==> src/rtl/cpu4_pkg.sv <==
// cpu4_pkg: shared opcodes, sequencer states and decoded control bundle for the 4-bit computer
package cpu4_pkg;

    localparam int OPC_W = 4;

    typedef enum logic [OPC_W-1:0] {
        OP_NOP = 4'd0,
        OP_LDA,
        OP_ADD,
        OP_SUB,
        OP_OUT,
        OP_JMP,
        OP_JC,
        OP_HLT
    } opcode_t;

    typedef enum logic [2:0] {
        S_WAIT,
        S_FETCH,
        S_DECODE,
        S_EXEC,
        S_HALT
    } state_t;

    typedef struct packed {
        logic acc_load;
        logic acc_add;
        logic acc_sub;
        logic out_load;
        logic jump;
        logic cond;
        logic halt;
        logic illegal;
    } ctrl_t;

endpackage

==> src/rtl/instr_decode.sv <==
// instr_decode: combinational opcode -> control bundle map
//   opcode  in   OPC_W  instruction opcode field
//   ctrl    out  ctrl_t strobes, jump/condition, halt and illegal flags
module instr_decode
    import cpu4_pkg::*;
(
    input  logic [OPC_W-1:0] opcode,
    output ctrl_t            ctrl
);

    always_comb begin
        ctrl = '0;
        case (opcode)
            OP_NOP: ;
            OP_LDA: ctrl.acc_load = 1'b1;
            OP_ADD: ctrl.acc_add = 1'b1;
            OP_SUB: ctrl.acc_sub = 1'b1;
            OP_OUT: ctrl.out_load = 1'b1;
            OP_JMP: ctrl.jump = 1'b1;
            OP_JC: begin
                ctrl.jump = 1'b1;
                ctrl.cond = 1'b1;
            end
            OP_HLT: ctrl.halt = 1'b1;
            default: ctrl.illegal = 1'b1;
        endcase
    end

endmodule

==> src/rtl/instr_sequencer.sv <==
// instr_sequencer: fetch/decode/execute sequencer driven by the PC phase strobe
//   clk, rst_n                 clock, async active-low reset
//   cp, program_count          PC phase strobe and current PC value
//   ab_flag                    ALU compare flag for JC
//   rom_addr, rom_data         program ROM read port
//   prog_c, prog_p, pc_ab_flag jump load request back into the PC
//   imm                        operand of the current instruction
//   acc_load..out_load         one-cycle datapath strobes
//   halted, illegal, overrun   status (illegal and overrun are sticky)
module instr_sequencer
    import cpu4_pkg::*;
#(
    parameter int ADDR_W  = 4,
    parameter int DATA_W  = 4,
    parameter int ROM_LAT = 1
) (
    input  logic                    clk,
    input  logic                    rst_n,
    input  logic                    cp,
    input  logic [ADDR_W-1:0]       program_count,
    input  logic                    ab_flag,
    output logic [ADDR_W-1:0]       rom_addr,
    input  logic [OPC_W+DATA_W-1:0] rom_data,
    output logic                    prog_c,
    output logic [ADDR_W-1:0]       prog_p,
    output logic                    pc_ab_flag,
    output logic [DATA_W-1:0]       imm,
    output logic                    acc_load,
    output logic                    acc_add,
    output logic                    acc_sub,
    output logic                    out_load,
    output logic                    halted,
    output logic                    illegal,
    output logic                    overrun
);

    state_t            state, nxt;
    ctrl_t             dec;
    logic              cp_q, armed, pending, take_q, halt_q;
    logic [3:0]        strb_q;
    logic [1:0]        cnt;
    logic [OPC_W-1:0]  ir_op;
    logic [DATA_W-1:0] ir_opnd;
    logic              cp_rise, busy, fetch_done;

    // armed masks the first cycle after reset so a cp already high at release is not an edge
    assign cp_rise    = cp & ~cp_q & armed;
    assign busy       = state inside {S_FETCH, S_DECODE, S_EXEC};
    assign fetch_done = cnt == 2'(ROM_LAT - 1);
    assign halted     = state == S_HALT;

    instr_decode u_decode (
        .opcode (ir_op),
        .ctrl   (dec)
    );

    always_ff @(posedge clk or negedge rst_n)
        if (!rst_n) state <= S_WAIT;
        else        state <= nxt;

    always_comb begin
        nxt        = state;
        acc_load   = 1'b0;
        acc_add    = 1'b0;
        acc_sub    = 1'b0;
        out_load   = 1'b0;
        prog_c     = 1'b0;
        pc_ab_flag = 1'b0;
        case (state)
            S_WAIT:   if (cp_rise || pending) nxt = S_FETCH;
            S_FETCH:  if (fetch_done) nxt = S_DECODE;
            S_DECODE: nxt = S_EXEC;
            S_EXEC: begin
                nxt = halt_q ? S_HALT : S_WAIT;
                {acc_load, acc_add, acc_sub, out_load} = strb_q;
                prog_c     = take_q;
                pc_ab_flag = take_q;
            end
            default:  nxt = S_HALT;
        endcase
    end

    always_ff @(posedge clk or negedge rst_n)
        if (!rst_n) begin
            cp_q     <= 1'b0;
            armed    <= 1'b0;
            pending  <= 1'b0;
            cnt      <= '0;
            ir_op    <= '0;
            ir_opnd  <= '0;
            strb_q   <= '0;
            halt_q   <= 1'b0;
            take_q   <= 1'b0;
            rom_addr <= '0;
            prog_p   <= '0;
            imm      <= '0;
            illegal  <= 1'b0;
            overrun  <= 1'b0;
        end else begin
            cp_q  <= cp;
            armed <= 1'b1;
            case (state)
                S_WAIT: begin
                    cnt <= '0;
                    if (cp_rise || pending) begin
                        rom_addr <= program_count;
                        pending  <= 1'b0;
                    end
                end
                S_FETCH: begin
                    cnt <= cnt + 2'd1;
                    if (fetch_done) {ir_op, ir_opnd} <= rom_data;
                end
                S_DECODE: begin
                    imm    <= ir_opnd;
                    strb_q <= {dec.acc_load, dec.acc_add, dec.acc_sub, dec.out_load};
                    halt_q <= dec.halt;
                    take_q <= dec.jump & (~dec.cond | ab_flag);
                    // the PC increments once after a load, so aim one below the target
                    if (dec.jump) prog_p <= ADDR_W'(ir_opnd) - ADDR_W'(1);
                    if (dec.illegal) illegal <= 1'b1;
                end
                default: ;
            endcase
            // only one early edge is remembered; it is served as soon as WAIT is reached
            if (busy && cp_rise) begin
                pending <= 1'b1;
                overrun <= 1'b1;
            end
        end

endmodule

==> config.mk <==
export PLATFORM = ihp-sg13g2
export DESIGN_NAME = instr_sequencer
export DESIGN_NICKNAME = d
export VERILOG_FILES = /design/src/rtl/cpu4_pkg.sv /design/src/rtl/instr_decode.sv /design/src/rtl/instr_sequencer.sv
export SDC_FILE = /design/constraint.sdc
export NUM_CORES = 1
export LEC_CHECK = 0
export ABC_CLOCK_PERIOD_IN_PS = 1500
export BUFFER_PORTS_ARGS = -buffer_cell sg13g2_buf_2
export CELL_PAD_IN_SITES_DETAIL_PLACEMENT = 0
export CELL_PAD_IN_SITES_GLOBAL_PLACEMENT = 1
export CORE_ASPECT_RATIO = 1.75
export CORE_UTILIZATION = 30
export DETAILED_ROUTE_END_ITERATION = 10
export PLACE_DENSITY = 0.66
export SLEW_MARGIN = 20
export SYNTH_ARGS = -nofsm -noshare
export SYNTH_HDL_FRONTEND = slang
export SYNTH_SLANG_ARGS = --single-unit
export TNS_END_PERCENT = 10
==> constraint.sdc <==
create_clock -name clk -period 1.5 [get_ports clk]
set_input_delay 0.225 -clock clk [delete_from_list [all_inputs] [get_ports clk]]
set_output_delay 0.225 -clock clk [all_outputs]
set_load 0.02 [all_outputs]
==> ihp-sg13g2_excerpts/config.mk <==
# From ihp-sg13g2/config.mk (excerpt)
# The design's config.mk overrides what is set with ?=.
export DONT_USE_CELLS += \
sg13g2_lgcp_1 \
sg13g2_sighold \
sg13g2_slgcp_1 \
sg13g2_dfrbp_2
export CORE_MARGIN ?= 17.5
export PLACE_DENSITY ?= 0.65
export MIN_ROUTING_LAYER    ?= Metal2
export MAX_ROUTING_LAYER    ?= Metal5
==> ihp-sg13g2_excerpts/tech.lef <==
# From ihp-sg13g2/lef/sg13g2_tech.lef (excerpt)
LAYER Metal1
  TYPE ROUTING ;
  DIRECTION HORIZONTAL ;
  PITCH 0.42 ;
  WIDTH 0.16 ;
END Metal1
LAYER Metal2
  TYPE ROUTING ;
  DIRECTION VERTICAL ;
  PITCH 0.48 ;
  WIDTH 0.20 ;
END Metal2
LAYER Metal3
  TYPE ROUTING ;
  DIRECTION HORIZONTAL ;
  PITCH 0.42 ;
  WIDTH 0.20 ;
END Metal3
LAYER Metal4
  TYPE ROUTING ;
  DIRECTION VERTICAL ;
  PITCH 0.48 ;
  WIDTH 0.20 ;
END Metal4
LAYER Metal5
  TYPE ROUTING ;
  DIRECTION HORIZONTAL ;
  PITCH 0.42 ;
  WIDTH 0.20 ;
END Metal5
# From ihp-sg13g2/lef/sg13g2_stdcell.lef (excerpt)
SITE CoreSite
  CLASS CORE ;
  SIZE 0.48 BY 3.78 ;
END CoreSite
==> ihp-sg13g2_excerpts/setRC.tcl <==
# From ihp-sg13g2/setRC.tcl (excerpt)
# kohm/um and pF/um, for estimates until the routed wires are extracted.
set_layer_rc -layer Metal2 -resistance 2.53519E-03 -capacitance 1.69121E-04
set_layer_rc -layer Metal3 -resistance 1.54329E-03 -capacitance 1.82832E-04
set_layer_rc -layer Metal4 -resistance 6.31424E-04 -capacitance 1.66454E-04
set_layer_rc -layer Metal5 -resistance 6.84051E-04 -capacitance 8.57431E-05
set_wire_rc -signal -resistance 2.07259E-03 -capacitance 1.73072E-04
set_wire_rc -clock -resistance 2.48603E-03 -capacitance 1.44812E-04
==> ihp-sg13g2_excerpts/cells.lib <==
/* Excerpt of the cell library that the flow read, with its values unchanged. Cells: for some kinds
   of gate, the type with the most instances after synthesis of the first run. It also covers part
   of the worst setup path after layout of the first run. Some of that path's arcs have their delay
   table, in full. The other tables are samples, cut to their first index points. Other cells,
   attributes and tables are omitted. */
/* ihp-sg13g2/lib/sg13g2_stdcell_typ_1p20V_25C.lib */
library (sg13g2_stdcell_typ_1p20V_25C) {
  delay_model : table_lookup;
  capacitive_load_unit (1,pf);
  leakage_power_unit : "1pW";
  time_unit : "1ns";
  voltage_unit : "1V";
  input_threshold_pct_fall : 50;
  input_threshold_pct_rise : 50;
  nom_temperature : 25;
  nom_voltage : 1.2;
  output_threshold_pct_fall : 50;
  output_threshold_pct_rise : 50;
  slew_lower_threshold_pct_fall : 20;
  slew_lower_threshold_pct_rise : 20;
  slew_upper_threshold_pct_fall : 80;
  slew_upper_threshold_pct_rise : 80;
  operating_conditions (sg13g2_stdcell_typ_1p20V_25C) {
    process : 1;
    temperature : 25;
    voltage : 1.2;
  }
  power_lut_template (POWER_7x7ds1) {
    variable_1 : input_transition_time;
    variable_2 : total_output_net_capacitance;
  }
  lu_table_template (TIMING_DELAY_7x7ds1) {
    variable_1 : input_net_transition;
    variable_2 : total_output_net_capacitance;
  }
  power_lut_template (passive_POWER_7x1ds1) {
    variable_1 : input_transition_time;
  }
  cell (sg13g2_and2_1) {
    area : 9.072;
    cell_leakage_power : 137.61;
    pin (X) {
      direction : "output";
      function : "(A*B)";
      max_capacitance : 0.3;
      timing () {
        related_pin : "B";
        timing_sense : positive_unate;
        timing_type : combinational;
        cell_rise (TIMING_DELAY_7x7ds1) {
          index_1 ("0.0186, 0.0966, 0.174, 0.3294, 0.6408, 1.263, 2.5074");
          index_2 ("0.001, 0.0234, 0.039, 0.0648, 0.108, 0.18, 0.3");
          values ( \
            "0.0708644, 0.139707, 0.183297, 0.254913, 0.374553, 0.573992, 0.906072", \
            "0.101782, 0.171414, 0.21506, 0.286705, 0.406499, 0.60576, 0.938076", \
            "0.12286, 0.19369, 0.237393, 0.309169, 0.428788, 0.628273, 0.960245", \
            "0.153264, 0.226618, 0.270243, 0.341977, 0.461873, 0.661303, 0.993491", \
            "0.194895, 0.275986, 0.319144, 0.390797, 0.510158, 0.709518, 1.04161", \
            "0.249501, 0.343695, 0.388548, 0.460117, 0.57928, 0.778562, 1.11102", \
            "0.321032, 0.436225, 0.485923, 0.559083, 0.679413, 0.879465, 1.2122" \
          );
        }
      }
    }
    pin (A) {
      direction : "input";
      capacitance : 0.00254256;
    }
    pin (B) {
      direction : "input";
      capacitance : 0.00253612;
    }
  }
  cell (sg13g2_buf_2) {
    area : 9.072;
    pin (X) {
      direction : "output";
      function : "A";
      max_capacitance : 0.6;
      timing () {
        related_pin : "A";
        timing_sense : positive_unate;
        timing_type : combinational;
        cell_rise (TIMING_DELAY_7x7ds1) {
          index_1 ("0.0186, 0.0966, 0.174, 0.3294, 0.6408, 1.263, 2.5074");
          index_2 ("0.001, 0.0468, 0.078, 0.1296, 0.216, 0.36, 0.6");
          values ( \
            "0.0560683, 0.126202, 0.169967, 0.241918, 0.362315, 0.562233, 0.895548", \
            "0.0935084, 0.164723, 0.20844, 0.280341, 0.400506, 0.601202, 0.934418", \
            "0.117733, 0.190429, 0.234213, 0.306203, 0.42641, 0.626761, 0.960431", \
            "0.152792, 0.229717, 0.272788, 0.344359, 0.46425, 0.664215, 0.997503", \
            "0.200937, 0.287749, 0.330368, 0.401223, 0.520785, 0.719891, 1.05289", \
            "0.26609, 0.368462, 0.411913, 0.48229, 0.601108, 0.800279, 1.13212", \
            "0.354724, 0.48041, 0.528316, 0.600564, 0.719995, 0.917843, 1.24889" \
          );
        }
      }
    }
    pin (A) {
      direction : "input";
      capacitance : 0.00261926;
    }
  }
  cell (sg13g2_dfrbpq_1) {
    area : 48.9888;
    cell_leakage_power : 510.516;
    pin (Q) {
      direction : "output";
      function : "IQ";
      max_capacitance : 0.3;
      timing () {
        related_pin : "CLK";
        timing_sense : non_unate;
        timing_type : rising_edge;
        cell_rise (TIMING_DELAY_7x7ds1) {
          index_1 ("0.0186, 0.0966, 0.174, 0.3294, 0.6408, 1.263, 2.5074");
          index_2 ("0.001, 0.0234, 0.039, 0.0648, 0.108, 0.18, 0.3");
          values ( \
            "0.156312, 0.221556, 0.264872, 0.336742, 0.456284, 0.655461, 0.98727", \
            "0.193883, 0.259702, 0.303134, 0.374646, 0.494267, 0.693571, 1.02603", \
            "0.219552, 0.28525, 0.328671, 0.400172, 0.519756, 0.718981, 1.05283", \
            "0.258003, 0.323679, 0.367198, 0.438686, 0.558207, 0.75734, 1.0894", \
            "0.313349, 0.378983, 0.422406, 0.494019, 0.613563, 0.812697, 1.14462", \
            "0.389671, 0.455303, 0.498808, 0.570266, 0.689911, 0.889149, 1.22102", \
            "0.492522, 0.55849, 0.601935, 0.673454, 0.793027, 0.992345, 1.32417" \
          );
        }
      }
    }
    pin (CLK) {
      direction : "input";
      capacitance : 0.00276968;
      internal_power () {
        rise_power (passive_POWER_7x1ds1) {
          index_1 ("0.0186, 0.0966");
          values ( \
            "0.0110468, 0.0106605" \
          );
        }
      }
    }
    pin (D) {
      direction : "input";
      capacitance : 0.00141962;
    }
    pin (RESET_B) {
      direction : "input";
      capacitance : 0.00508666;
    }
    ff (IQ,IQN) {
      clear : "RESET_B'";
      clocked_on : "CLK";
      next_state : "D";
    }
  }
  cell (sg13g2_mux2_1) {
    area : 18.144;
    cell_leakage_power : 246.339;
    pin (X) {
      direction : "output";
      function : "(!S*A0)+(S*A1)";
      max_capacitance : 0.3;
      internal_power () {
        related_pin : "S";
        rise_power (POWER_7x7ds1) {
          index_1 ("0.0186, 0.0966");
          index_2 ("0.001, 0.0234, 0.039");
          values ( \
            "0.00907677, 0.00945737, 0.00948487", \
            "0.00898543, 0.00934673, 0.00940513" \
          );
        }
      }
    }
    pin (A0) {
      direction : "input";
      capacitance : 0.00278055;
    }
    pin (A1) {
      direction : "input";
      capacitance : 0.00288461;
    }
    pin (S) {
      direction : "input";
      capacitance : 0.00505031;
    }
  }
  cell (sg13g2_nor2_1) {
    area : 7.2576;
    cell_leakage_power : 82.9235;
    pin (Y) {
      direction : "output";
      function : "!(A+B)";
      max_capacitance : 0.3;
    }
    pin (A) {
      direction : "input";
      capacitance : 0.00304068;
    }
    pin (B) {
      direction : "input";
      capacitance : 0.00291906;
    }
  }
  cell (sg13g2_o21ai_1) {
    area : 9.072;
    cell_leakage_power : 126.64;
    pin (Y) {
      direction : "output";
      function : "!((A1+A2)*B1)";
      max_capacitance : 0.3;
    }
    pin (A1) {
      direction : "input";
      capacitance : 0.00337155;
    }
    pin (A2) {
      direction : "input";
      capacitance : 0.0033406;
    }
    pin (B1) {
      direction : "input";
      capacitance : 0.00320963;
    }
  }
}
; Use of the excerpt's cells after synthesis of the first run
[synth_cell_usage]
columns = cell_type, n, total_area_um2
row1 = dfrbpq_1, 36, 1763.6
row2 = mux2_1, 24, 435.5
row3 = o21ai_1, 9, 81.6
row4 = and2_1, 7, 63.5
row5 = nor2_1, 7, 50.8
row6 = other types (24), 48, 513.5
row7 = total, 131, 2908.5

; Slew, load and delay along the final worst setup path of the first run
; Extracted parasitics: loads include the wires, and delays are computed at the effective capacitance, not at the whole load.
[layout_launch]
kind = flip-flop to output port
launch_clk_at_ns = 0.2242
[layout_path_arcs]
columns = cell_type, arc, edges, input_wire_delay_ns, input_transition_ns, load_cap_pF, arc_delay_ns
row1 = dfrbpq_1, CLK->Q, rise->rise, 0.0000, 0.0397, 0.0156, 0.2090
row2 = buf_1, A->X, rise->rise, 0.0001, 0.0716, 0.0276, 0.1500
row3 = and3_1, A->X, rise->rise, 0.0003, 0.1187, 0.0280, 0.2175
row4 = and2_1, B->X, rise->rise, 0.0007, 0.1254, 0.0072, 0.1291
row5 = buf_2, A->X, rise->rise, 0.0001, 0.0434, 0.0230, 0.1017
[layout_capture]
arrival_ns = 1.0331
required_time_ns = 1.2750
path_slack_ns = 0.2419

==> results_dict.tcl, run 1 <==
set metrics [dict create \
    run_status "completed" \
    timing_hold_violations_final 0 \
    stdcell_count 182 \
    drt-pass1-iter-count 4 \
    post_syn_area_um2 2908 \
    yosys.cell_count.top_type "dfrbpq_1" \
    max_slew_margin_pct 88.76 \
    setup_tns_ps 0 \
    period_needed_ps 1258 \
    post-synth-top-area-fraction_pct 60.64 \
    sw_frac_of_total_pct 25.33 \
    grt_first_pass_wirelength_mm 8.013 \
    fmax_ghz 0.7949 \
    finalNetCount 196 \
    cts.sink_count 36 \
    cp.required_ps 1270 \
    ys_warn_count 1 \
    drt-total-wl_mm 5.031 \
    net_switching_power_figure_mw 0.8628 \
    power_frac_comb_pct 27.1 \
    post_synth_num_cell_types 29 \
    max_cap_viol_count 0 \
    fraction_of_synthesized_area_in_multiplexers_pct 14.97 \
    grt_usage_pct 4.236 \
    detailed_place_hpwl_mm 3.978 \
    clock-root-buffer "buf_4" \
    drt-vias-per-instance 5.841 \
    critPathBufInv 2 \
    yosys.area_share.simple_pct 12.54 \
    post-route-drc-count 0 \
    clock_skew_ps 5.674 \
    postLayoutSetupSlackWorst_ps 241.9 \
    ys_seq_area_share_pct 60.64 \
    area_growth_pct 15.66 \
    tightestPinTransition_ps 281.7 \
    clkTransAtPathRegs_ps 40 \
    post_cts.resized_instances 0 \
    grt_start_max_net_pins 9 \
    min-delay-path-class "in -> reg" \
    fanout_violations 0 \
    proportion_of_power_drawn_by_the_clock_network_pct 13.3 \
    synth_top_cells_by_area "dfrbpq_1 61%, mux2_1 15%, o21ai_1 2.8%, and2_1 2.2%, nor2b_1 1.9%" \
    syn-mean-instance-area_um2 22.20 \
    antenna_found_initial 0 \
    fin_crit_sh_pct 83.87 \
    starting_density_pct 30.61 \
    critPathLaunchType "flop" \
    globalRoute.totalOverflow 0 \
    seqPwrFrac_pct 59.6 \
    design.die.area_um2 18080 \
    vdd_ir_drop_max_mv 5.528 \
    fp.dieW_um 109.4 \
    drtAntennaViolNets 0 \
    total_power_per_unit_cell_area_nw_per_um2 1013 \
    routed-via-count 1063 \
    path_class "reg -> out" \
    dpl.cell_count 169 \
    dr.first_iter.drc_count 35 \
    number_of_global_route_vias_before_repair 1160 \
    clkLatencyLatePin_ps 230 \
    critPathSlowestCell "and3_1" \
    syn_inst 131 \
    post-synth-top-area-cell "dfrbpq_1" \
    crit_path_end_kind "primary output" \
    cell_internal_pwr_mw 2.543 \
    ys_dominant_reg_cell "dfrbpq_1" \
    leakagePower_nw 396.4 \
    timing.critical_path.max_delay_family "simple AND/OR/NAND/NOR gates" \
    num-fill-cells 631 \
    antenna_cells_inserted 0 \
    compound_gate_portion_of_the_synthesized_area_pct 5.864 \
    wl_per_cell_um 27.64 \
    slew_viol_final 0 \
    placeableCoreArea_um2 9500 \
    postCtsSetupBuffers 0 \
    path_max_fanout 6 \
    design.portCount 37 \
    arrival_ps 1030 \
    largest_incremental_delay_on_the_critical_path_ps 220 \
    setup_viol_count_final 0 \
    synth_xor_xnor_area_share_pct 1.996 \
    timing.critical_path.cells "buf_1 > and3_1 > and2_1 > buf_2" \
    pre_cts_ws_ps 412.5 \
    cts_buffers 9 \
    synth_commonest_cells "36 x dfrbpq_1, 24 x mux2_1, 9 x o21ai_1" \
    finalWeightedCongestion 0.5271 \
    maximum_level_of_the_cts_h_tree 3 \
    register_bit_count_reported_by_yosys 36 \
    synth_fp_nets 147 \
    clock_path_buffers 2 \
    well_tap_count 0 \
    portBuffers 36 \
    synth_comb_area_leader "multiplexers" \
    placement_rows 34 \
    cts_tree "done" \
    drive_gt1_share_pct 28.02 \
    unrepaired_setup_endpoints_after_global_routing "no" \
    die_height_um 165.3 \
    cts-hold-fix-buffers 0 \
]
final timing paths:
path | depth (start not counted) | endpoint | startpoint | slack, ps
worst min-delay path | 1 | cp_q | cp | 90
worst max-delay path | 4 | pc_ab_flag | state[1] | 240
worst max register to register | 4 | ir_opnd[1] | state[1] | 400
max in group asynchronous | 3 | imm[3] | rst_n | 880
min in group asynchronous | 1 | cp_q | rst_n | 230
worst min register to register | 1 | illegal | illegal | 290
worst register-to-register path, stage delays in order (launching register included):
cell and delay, ps:
dfrbpq_1 200, buf_1 130, nor2b_1 130, and3_1 300
mux2_1 220
power by group through the flow:
stage	Combinational [mW]	Clock [mW]	Sequential, mW
6_report	0.924	0.452	2.03
5_1_grt	1.01	0.506	2.07
4_1_cts	0.939	0.463	2.04
3_5_place_dp	0.934	0	2.05
3_3_place_gp	0.907	0	2.04
2_1_floorplan	0.624	0	2.08
flip-flops by register name, indices dropped and copies added, names as in the netlist, 2 cells and up:
name	cells
rom_addr	4
ir_opnd	4
strb_q	4
cnt	2
prog_p	4
ir_op	4
imm	4
state	3
layout by cell type (no fill, tap or decap), drive strengths merged:
cell type,n
buf,52
dfrbpq,36
mux2,24
inv,10
o21ai,9
nor2,8
and2,7
nor2b,7
a21oi,5
xor2,3
nor3,3
a21o,3
and3,2
nor4,2
nand2,2
nand2b,2
nand3b,1
or3,1
and4,1
xnor2,1
or2,1
nand3,1
tiehi,1
metal layers:
layer   vias up  wire, um  track usage [%]
Metal1      577         -                -
Metal2      478      2981            12.33
Metal3        8      2033            5.676
Metal4        0        16                0
Metal5        -         0                0
cell families after synthesis:
family / count (synthesis)
simple gates: 38
compound gates: 17
buf+inv: 11
other cells: 1
mux: 24
flops: 36
xor+xnor: 4
stage by stage:
stage | hold slack [ps] | cell area [um^2] | util [%] | total power, mW
4_1_cts | 86.21 | 3364 | 35.41 | 3.440
6_report | 90.32 | 3364 | 35.41 | 3.406
3_3_place_gp | 276.3 | 3211 | 33.80 | 2.944
2_1_floorplan | 257.2 | 2908 | - | 2.701
3_5_place_dp | 279.6 | 3211 | 33.80 | 2.986
5_1_grt | 70.63 | 3364 | 35.41 | 3.592
cell type report:
| type | count | area (um^2) | area share, % |
|---|---|---|---|
| flip-flops and latches | 36 | 1764 | 52.43 |
| repair buffers | 43 | 379.2 | 11.27 |
| clock inverters | 4 | 21.77 | 0.6472 |
| multi-input cells | 83 | 1029 | 30.58 |
| clock buffers | 9 | 130.6 | 3.883 |
| inverters | 6 | 32.66 | 0.9709 |
| tie cells | 1 | 7.258 | 0.2157 |
No activity file was read; power rests on OpenSTA's default activity.
==> run 2, diff against run 1 <==
--- a/config.mk
+++ b/config.mk
@@ -5,14 +5,15 @@
 export SDC_FILE = /design/constraint.sdc
 export NUM_CORES = 1
 export LEC_CHECK = 0
-export ABC_CLOCK_PERIOD_IN_PS = 1500
+export ABC_AREA = 1
+export ABC_CLOCK_PERIOD_IN_PS = 1200
 export BUFFER_PORTS_ARGS = -buffer_cell sg13g2_buf_2
 export CELL_PAD_IN_SITES_DETAIL_PLACEMENT = 0
 export CELL_PAD_IN_SITES_GLOBAL_PLACEMENT = 1
 export CORE_ASPECT_RATIO = 1.75
 export CORE_UTILIZATION = 30
 export DETAILED_ROUTE_END_ITERATION = 10
-export PLACE_DENSITY = 0.66
+export PLACE_DENSITY = 0.68
 export SLEW_MARGIN = 20
 export SYNTH_ARGS = -nofsm -noshare
 export SYNTH_HDL_FRONTEND = slang
==> constraint.sdc (replaced) <==
create_clock -name clk -period 1.2 [get_ports clk]
set_input_delay 0.18 -clock clk [delete_from_list [all_inputs] [get_ports clk]]
set_output_delay 0.18 -clock clk [all_outputs]
set_load 0.02 [all_outputs]
==> run 2 against run 1 <==
  * Flip-flop and latch count did not move
  * First-iteration DRC count up 54%
  * Synthesized area is 1.6% higher
  * Sequential power is 27% higher
  * Via count is 15% higher
  * Clock skew fell by 2.2 ps
  * Utilization rose by 0.87 points
  * Total power is 27% higher
  * Final area up 3.1%
  * Setup slack worse by 140 ps
  * Die area rose by 1.1%
  * Synthesized cell count up 37%
  * Critical endpoint is now prog_c
  * Largest power group unchanged
==> results_dict.tcl, run 2 <==
set metrics [dict create \
    placeableCoreArea_um2 9562 \
    max_cap_viol_count 0 \
    ys_dominant_reg_cell "dfrbpq_1" \
    area_occupied_by_multi_input_gates_um2 1052 \
    metal2Wirelength_mm 2.842 \
    metal3_wirelength_mm 1.935 \
    finalCoreUtilization_pct 36.28 \
    design.die.area_um2 18290 \
    post-synth-top-area-cell "dfrbpq_1" \
    cts_buffers 9 \
    register_bit_count_reported_by_yosys 36 \
    stdcell_count 235 \
    ys_seq_area_share_pct 59.71 \
    clock_path_buffers 2 \
    postLayoutSetupSlackWorst_ps 106.6 \
    detailed_place_hpwl_mm 3.910 \
    leakagePower_nw 389.6 \
    post-synth-top-area-fraction_pct 59.71 \
    fin_crit_sh_pct 91.12 \
    path_max_fanout 7 \
    post_synth_num_cell_types 20 \
    drt-vias-per-instance 5.187 \
    design.portCount 37 \
    max_slew_margin_pct 90.63 \
    arrival_ps 910 \
    p_total_mw 4.311 \
    area.sequential_um2 1765 \
    clkTransAtPathRegs_ps 40 \
    clkLatencyLatePin_ps 220 \
    cp.required_ps 1020 \
    pre_cts_ws_ps 203.1 \
    routed-via-count 1219 \
    slew_viol_final 0 \
    post-route-drc-count 0 \
    drt-total-wl_mm 4.807 \
    syn-mean-instance-area_um2 16.41 \
    mostFrequentLayoutCell "nand2_1" \
    wl_per_cell_um 20.46 \
    globalRoute.totalOverflow 0 \
    net_switching_power_figure_mw 1.173 \
    grt_first_pass_wirelength_mm 7.632 \
    vdd_ir_drop_max_mv 4.278 \
    path_class "reg -> out" \
    die_height_um 166.3 \
    fp.dieW_um 110.0 \
    drtAntennaViolNets 0 \
    dr.first_iter.drc_count 54 \
    drive_gt1_share_pct 24.26 \
    tightestPinTransition_ps 234.8 \
    unrepaired_setup_endpoints_after_global_routing "no" \
    yosys.cell_count.top_type "nand2_1" \
    fanout_violations 0 \
    setup_viol_count_final 0 \
    total_power_per_unit_cell_area_nw_per_um2 1243 \
    wl_metal4_um 30 \
    starting_density_pct 30.89 \
    antenna_cells_inserted 0 \
    period_needed_ps 1093 \
    cts.sink_count 36 \
    maximum_level_of_the_cts_h_tree 3 \
    cts_tree "done" \
    num-fill-cells 652 \
    finalNetCount 249 \
    grt_usage_pct 3.924 \
    synth_commonest_cells "71 x nand2_1, 36 x dfrbpq_1, 15 x inv_1" \
    setup_tns_ps 0 \
    dpl.cell_count 221 \
    finalWeightedCongestion 0.4574 \
    sw_frac_of_total_pct 27.22 \
    well_tap_count 0 \
    syn_inst 180 \
    area_growth_pct 17.44 \
    placement_rows 34 \
    portBuffers 36 \
    most-common-layout-cells "71 x nand2_1, 37 x buf_2, 35 x dfrbpq_1, 18 x inv_1, 14 x o21ai_1" \
    power_frac_comb_pct 27.5 \
    post_syn_area_um2 2954 \
    drt-pass1-iter-count 2 \
    critPathLaunchType "flop" \
    synth_fp_nets 196 \
    ys_warn_count 1 \
    proportion_of_power_drawn_by_the_clock_network_pct 12.9 \
    cell_internal_pwr_mw 3.138 \
    antenna_found_initial 0 \
    seqPwrFrac_pct 59.6 \
    crit_path_end_kind "primary output" \
    synth_top_cells_by_area "dfrbpq_1 60%, nand2_1 17%, o21ai_1 4.3%, nand3_1 3.4%, inv_1 2.8%" \
    clock_skew_ps 3.521 \
    fmax_ghz 0.9146 \
    grt_start_max_net_pins 9 \
    timing_hold_violations_final 0 \
    min-delay-path-class "in -> reg" \
    number_of_global_route_vias_before_repair 1299 \
    clock-root-buffer "buf_4" \
    run_status "completed" \
]
[run 2: cells by family (layout without fill, tap and decap cells)]
kind of cell           count (synthesis)  after routing  synth area share [%]
buffers and inverters                 19             74                 4.423
XOR/XNOR                               3              3                 1.474
other                                  1              1                0.2457
AO/OA/AOI/OAI                         15             15                 4.730
multiplexers                           1              1                0.6143
flip-flops                            36             36                 59.71
AND/OR/NAND/NOR                      105            105                 28.81
[run 2: critical path, cell delays in order, from the launching register on]
cell      delay, ps
dfrbpq_1        270
nand3_1         120
buf_4           110
nor2b_1          80
buf_2           120
[run 2: metrics by stage]
stage               hold slack (ps)  instance area (um^2)
floorplan                     212.2                  2954
global placement              274.7                  3299
detailed placement            277.6                  3299
CTS                           35.85                  3466
global route                  20.49                  3469
finish                        47.04                  3469
[run 2: power groups by stage]
stage          clock network (mW)  logic [mW]  registers, mW
6_report                    0.555        1.19           2.57
3_5_place_dp                    0        1.20           2.59
5_1_grt                     0.616        1.36           2.62
2_1_floorplan                   0       0.760           2.65
3_3_place_gp                    0        1.21           2.58
4_1_cts                     0.571        1.22           2.57
[run 2: worst paths after layout]
check                         start         to  slack [ps]  cells past startpoint
setup reg to reg           state[1]  prog_p[3]         250                      6
hold reg to reg             overrun    overrun         290                      1
hold / removal                   cp       cp_q          50                      1
min in group asynchronous     rst_n     take_q         190                      1
setup / recovery           state[1]     prog_c         110                      4
max in group asynchronous     rst_n     imm[2]         700                      3
[run 2: timing repair]
item	CTS	global route
hold buffers	0	0
setup buffers	1	0
pin swaps	0	0
setup endpoints to repair	6	6
gates resized for setup	0	2
[run 2: layout make-up]
class,instances,area share [%]
Inverter,15,2.406
Tie cell,1,0.2092
Clock buffer,9,3.766
Multi-Input combinational cell,124,30.33
Sequential cell,36,50.89
Timing Repair Buffer,46,11.77
Clock inverter,4,0.6276
[run 2: per-layer routing]
metal / vias to the layer above / part of all wire (%) / global-route usage [%]
Metal1: 700 / - / -
Metal5: - / 0 / 0
Metal4: 0 / 0.62 / 0
Metal3: 4 / 40 / 5.605
Metal2: 515 / 59 / 10.74
==> run 3, diff against run 2 <==
--- a/config.mk
+++ b/config.mk
@@ -14,6 +14,8 @@
 export CORE_UTILIZATION = 30
 export DETAILED_ROUTE_END_ITERATION = 10
 export PLACE_DENSITY = 0.68
+export RECOVER_POWER = 50
+export SKIP_LAST_GASP = 1
 export SLEW_MARGIN = 20
 export SYNTH_ARGS = -nofsm -noshare
 export SYNTH_HDL_FRONTEND = slang
==> run 3 against run 2 <==
  * Total power fell by 0.63%
  * Critical path type unchanged
  * Global-route usage did not move
  * Via count rose by 0.33%
  * Count of clock-buffer cells in the layout did not move
  * Cell count did not move
  * Utilization fell by 0.21 points
  * Flip-flop and latch count did not move
  * Clock power barely moved
  * Register-to-register slack barely moved
  * Clock skew barely moved
==> results_dict.tcl, run 3 (synthesized netlist as in run 2, its figures left out) <==
set metrics [dict create \
    number_of_global_route_vias_before_repair 1299 \
    leakagePower_nw 389.2 \
    setup_tns_ps 0 \
    wl_metal4_um 30 \
    cts-hold-fix-buffers 0 \
    drt-vias-per-instance 5.204 \
    grt_usage_pct 3.924 \
    placeableCoreArea_um2 9562 \
    finalInstanceArea_um2 3449 \
    r2r_cells 6 \
    antenna_found_initial 0 \
    drt-total-wl_mm 4.808 \
    grt_start_max_net_pins 9 \
    fp.dieW_um 110.0 \
    routed-via-count 1223 \
    globalRoute.totalOverflow 0 \
    path_max_fanout 7 \
    timing_hold_violations_final 0 \
    drive_gt1_share_pct 19.57 \
    timing.critical_path.cells "nand3_1 > buf_4 > nor2b_1 > buf_2" \
    clock_skew_ps 3.515 \
    portBuffers 36 \
    fmax_ghz 0.9154 \
    placement_rows 34 \
    clock_path_buffers 2 \
    clock-root-buffer "buf_4" \
    most-common-layout-cells "71 x nand2_1, 35 x dfrbpq_1, 26 x buf_2, 19 x buf_1, 18 x inv_1" \
    metal2Wirelength_mm 2.841 \
    starting_density_pct 30.89 \
    maximum_level_of_the_cts_h_tree 3 \
    setup_viol_count_final 0 \
    design.die.area_um2 18290 \
    startpoint_of_the_worst_slack_reg_to_reg_timing_path "state[1]" \
    detailed_place_hpwl_mm 3.910 \
    reg2reg_slack_ps 250 \
    max_cap_viol_count 0 \
    design.portCount 37 \
    fanout_violations 0 \
    die_height_um 166.3 \
    hold_crit_start "cp" \
    finalWeightedCongestion 0.4574 \
    vdd_ir_drop_max_mv 3.949 \
    run_status "completed" \
    timing.critical_path.max_delay_family "flip-flops" \
    max_slew_margin_pct 90.63 \
    critPathSlowestCell "dfrbpq_1" \
    mostFrequentLayoutCell "nand2_1" \
    dr.first_iter.drc_count 49 \
    cts.sink_count 36 \
    grt_first_pass_wirelength_mm 7.632 \
    unrepaired_setup_endpoints_after_global_routing "no" \
    largest_incremental_delay_on_the_critical_path_ps 270 \
    drtAntennaViolNets 0 \
    cts_tree "done" \
    min_delay_worst_endpoint "cp_q" \
    num-fill-cells 657 \
    path_class "reg -> out" \
    total_power_per_unit_cell_area_nw_per_um2 1242 \
    area_growth_pct 16.77 \
    crit_path_end_kind "primary output" \
    wl_per_cell_um 20.46 \
    fin_crit_sh_pct 91.04 \
    arrival_ps 910 \
    cp.required_ps 1020 \
    min_delay_path_depth 1 \
    clkTransAtPathRegs_ps 40 \
    cts_buffers 9 \
    period_needed_ps 1092 \
    postPlaceCellArea_um2 3299 \
    finalNetCount 249 \
    min-delay-path-class "in -> reg" \
    critPathLaunchType "flop" \
    tightestPinTransition_ps 235.0 \
    antenna_cells_inserted 0 \
    clkLatencyLatePin_ps 220 \
    post-route-drc-count 0 \
    worst_r2r_endpoint "prog_p[3]" \
    drt-pass1-iter-count 2 \
    slew_viol_final 0 \
    well_tap_count 0 \
    critPathBufInv 2 \
    metal3_wirelength_mm 1.936 \
]
run 3: changes by cell type in the layout (fill, tap and decap cells not counted):
cell,previous run,this run
buf_1,8,19
buf_2,37,26
run 3: worst max path at each step:
stage                   from         end  slack, ps  cells after the start
floorplan           state[2]      prog_c        160                      4
global placement    state[2]      prog_c        220                      4
detailed placement  state[2]  pc_ab_flag        200                      4
CTS                 state[2]  pc_ab_flag         40                      5
global route        state[1]  pc_ab_flag          7                      4
finish              state[1]      prog_c        110                      4
run 3: final cells by class:
cell class	instances	area, um^2	area share [%]
multi-input cells	124	1052	30.51
flip-flops and latches	36	1765	51.18
repair buffers	46	388.3	11.26
clock buffers	9	130.6	3.787
clock inverters	4	21.77	0.6312
tie cells	1	7.258	0.2104
inverters	15	83.46	2.420
run 3: metrics by stage:
stage                     total power [mW]  hold slack [ps]  util (%)  worst slack [ps]  cells
after floorplan                      3.413            212.2         -             164.3    180
after global placement               3.790            274.7     34.50             220.8    221
after detailed placement             3.794            277.6     34.50             203.1    221
after CTS                            4.365            35.85     36.24             43.40    235
after global routing                 4.571            22.45     36.07             7.106    235
final                                4.284            44.69     36.07             107.6    235
run 3: layer usage:
layer / global-route usage [%] / vias to the layer above / part of all wire, %
Metal1: - / 701 / -
Metal2: 10.74 / 518 / 59
Metal3: 5.605 / 4 / 40
Metal4: 0 / 0 / 0.62
Metal5: 0 / - / 0
run 3: repair_timing:
| action | CTS | global route |
|---|---|---|
| setup buffers | 1 | 0 |
| resized for setup | 0 | 2 |
| pin swaps | 0 | 0 |
| endpoints found under the hold margin | 0 | 0 |
| setup endpoints to repair | 6 | 6 |
run 3: power by group:
part           internal, mW  total, mW  switching (mW)
Clock                 0.284      0.555           0.271
Combinational         0.485       1.16           0.676
Sequential             2.34       2.57           0.225
Total                  3.11       4.28            1.17
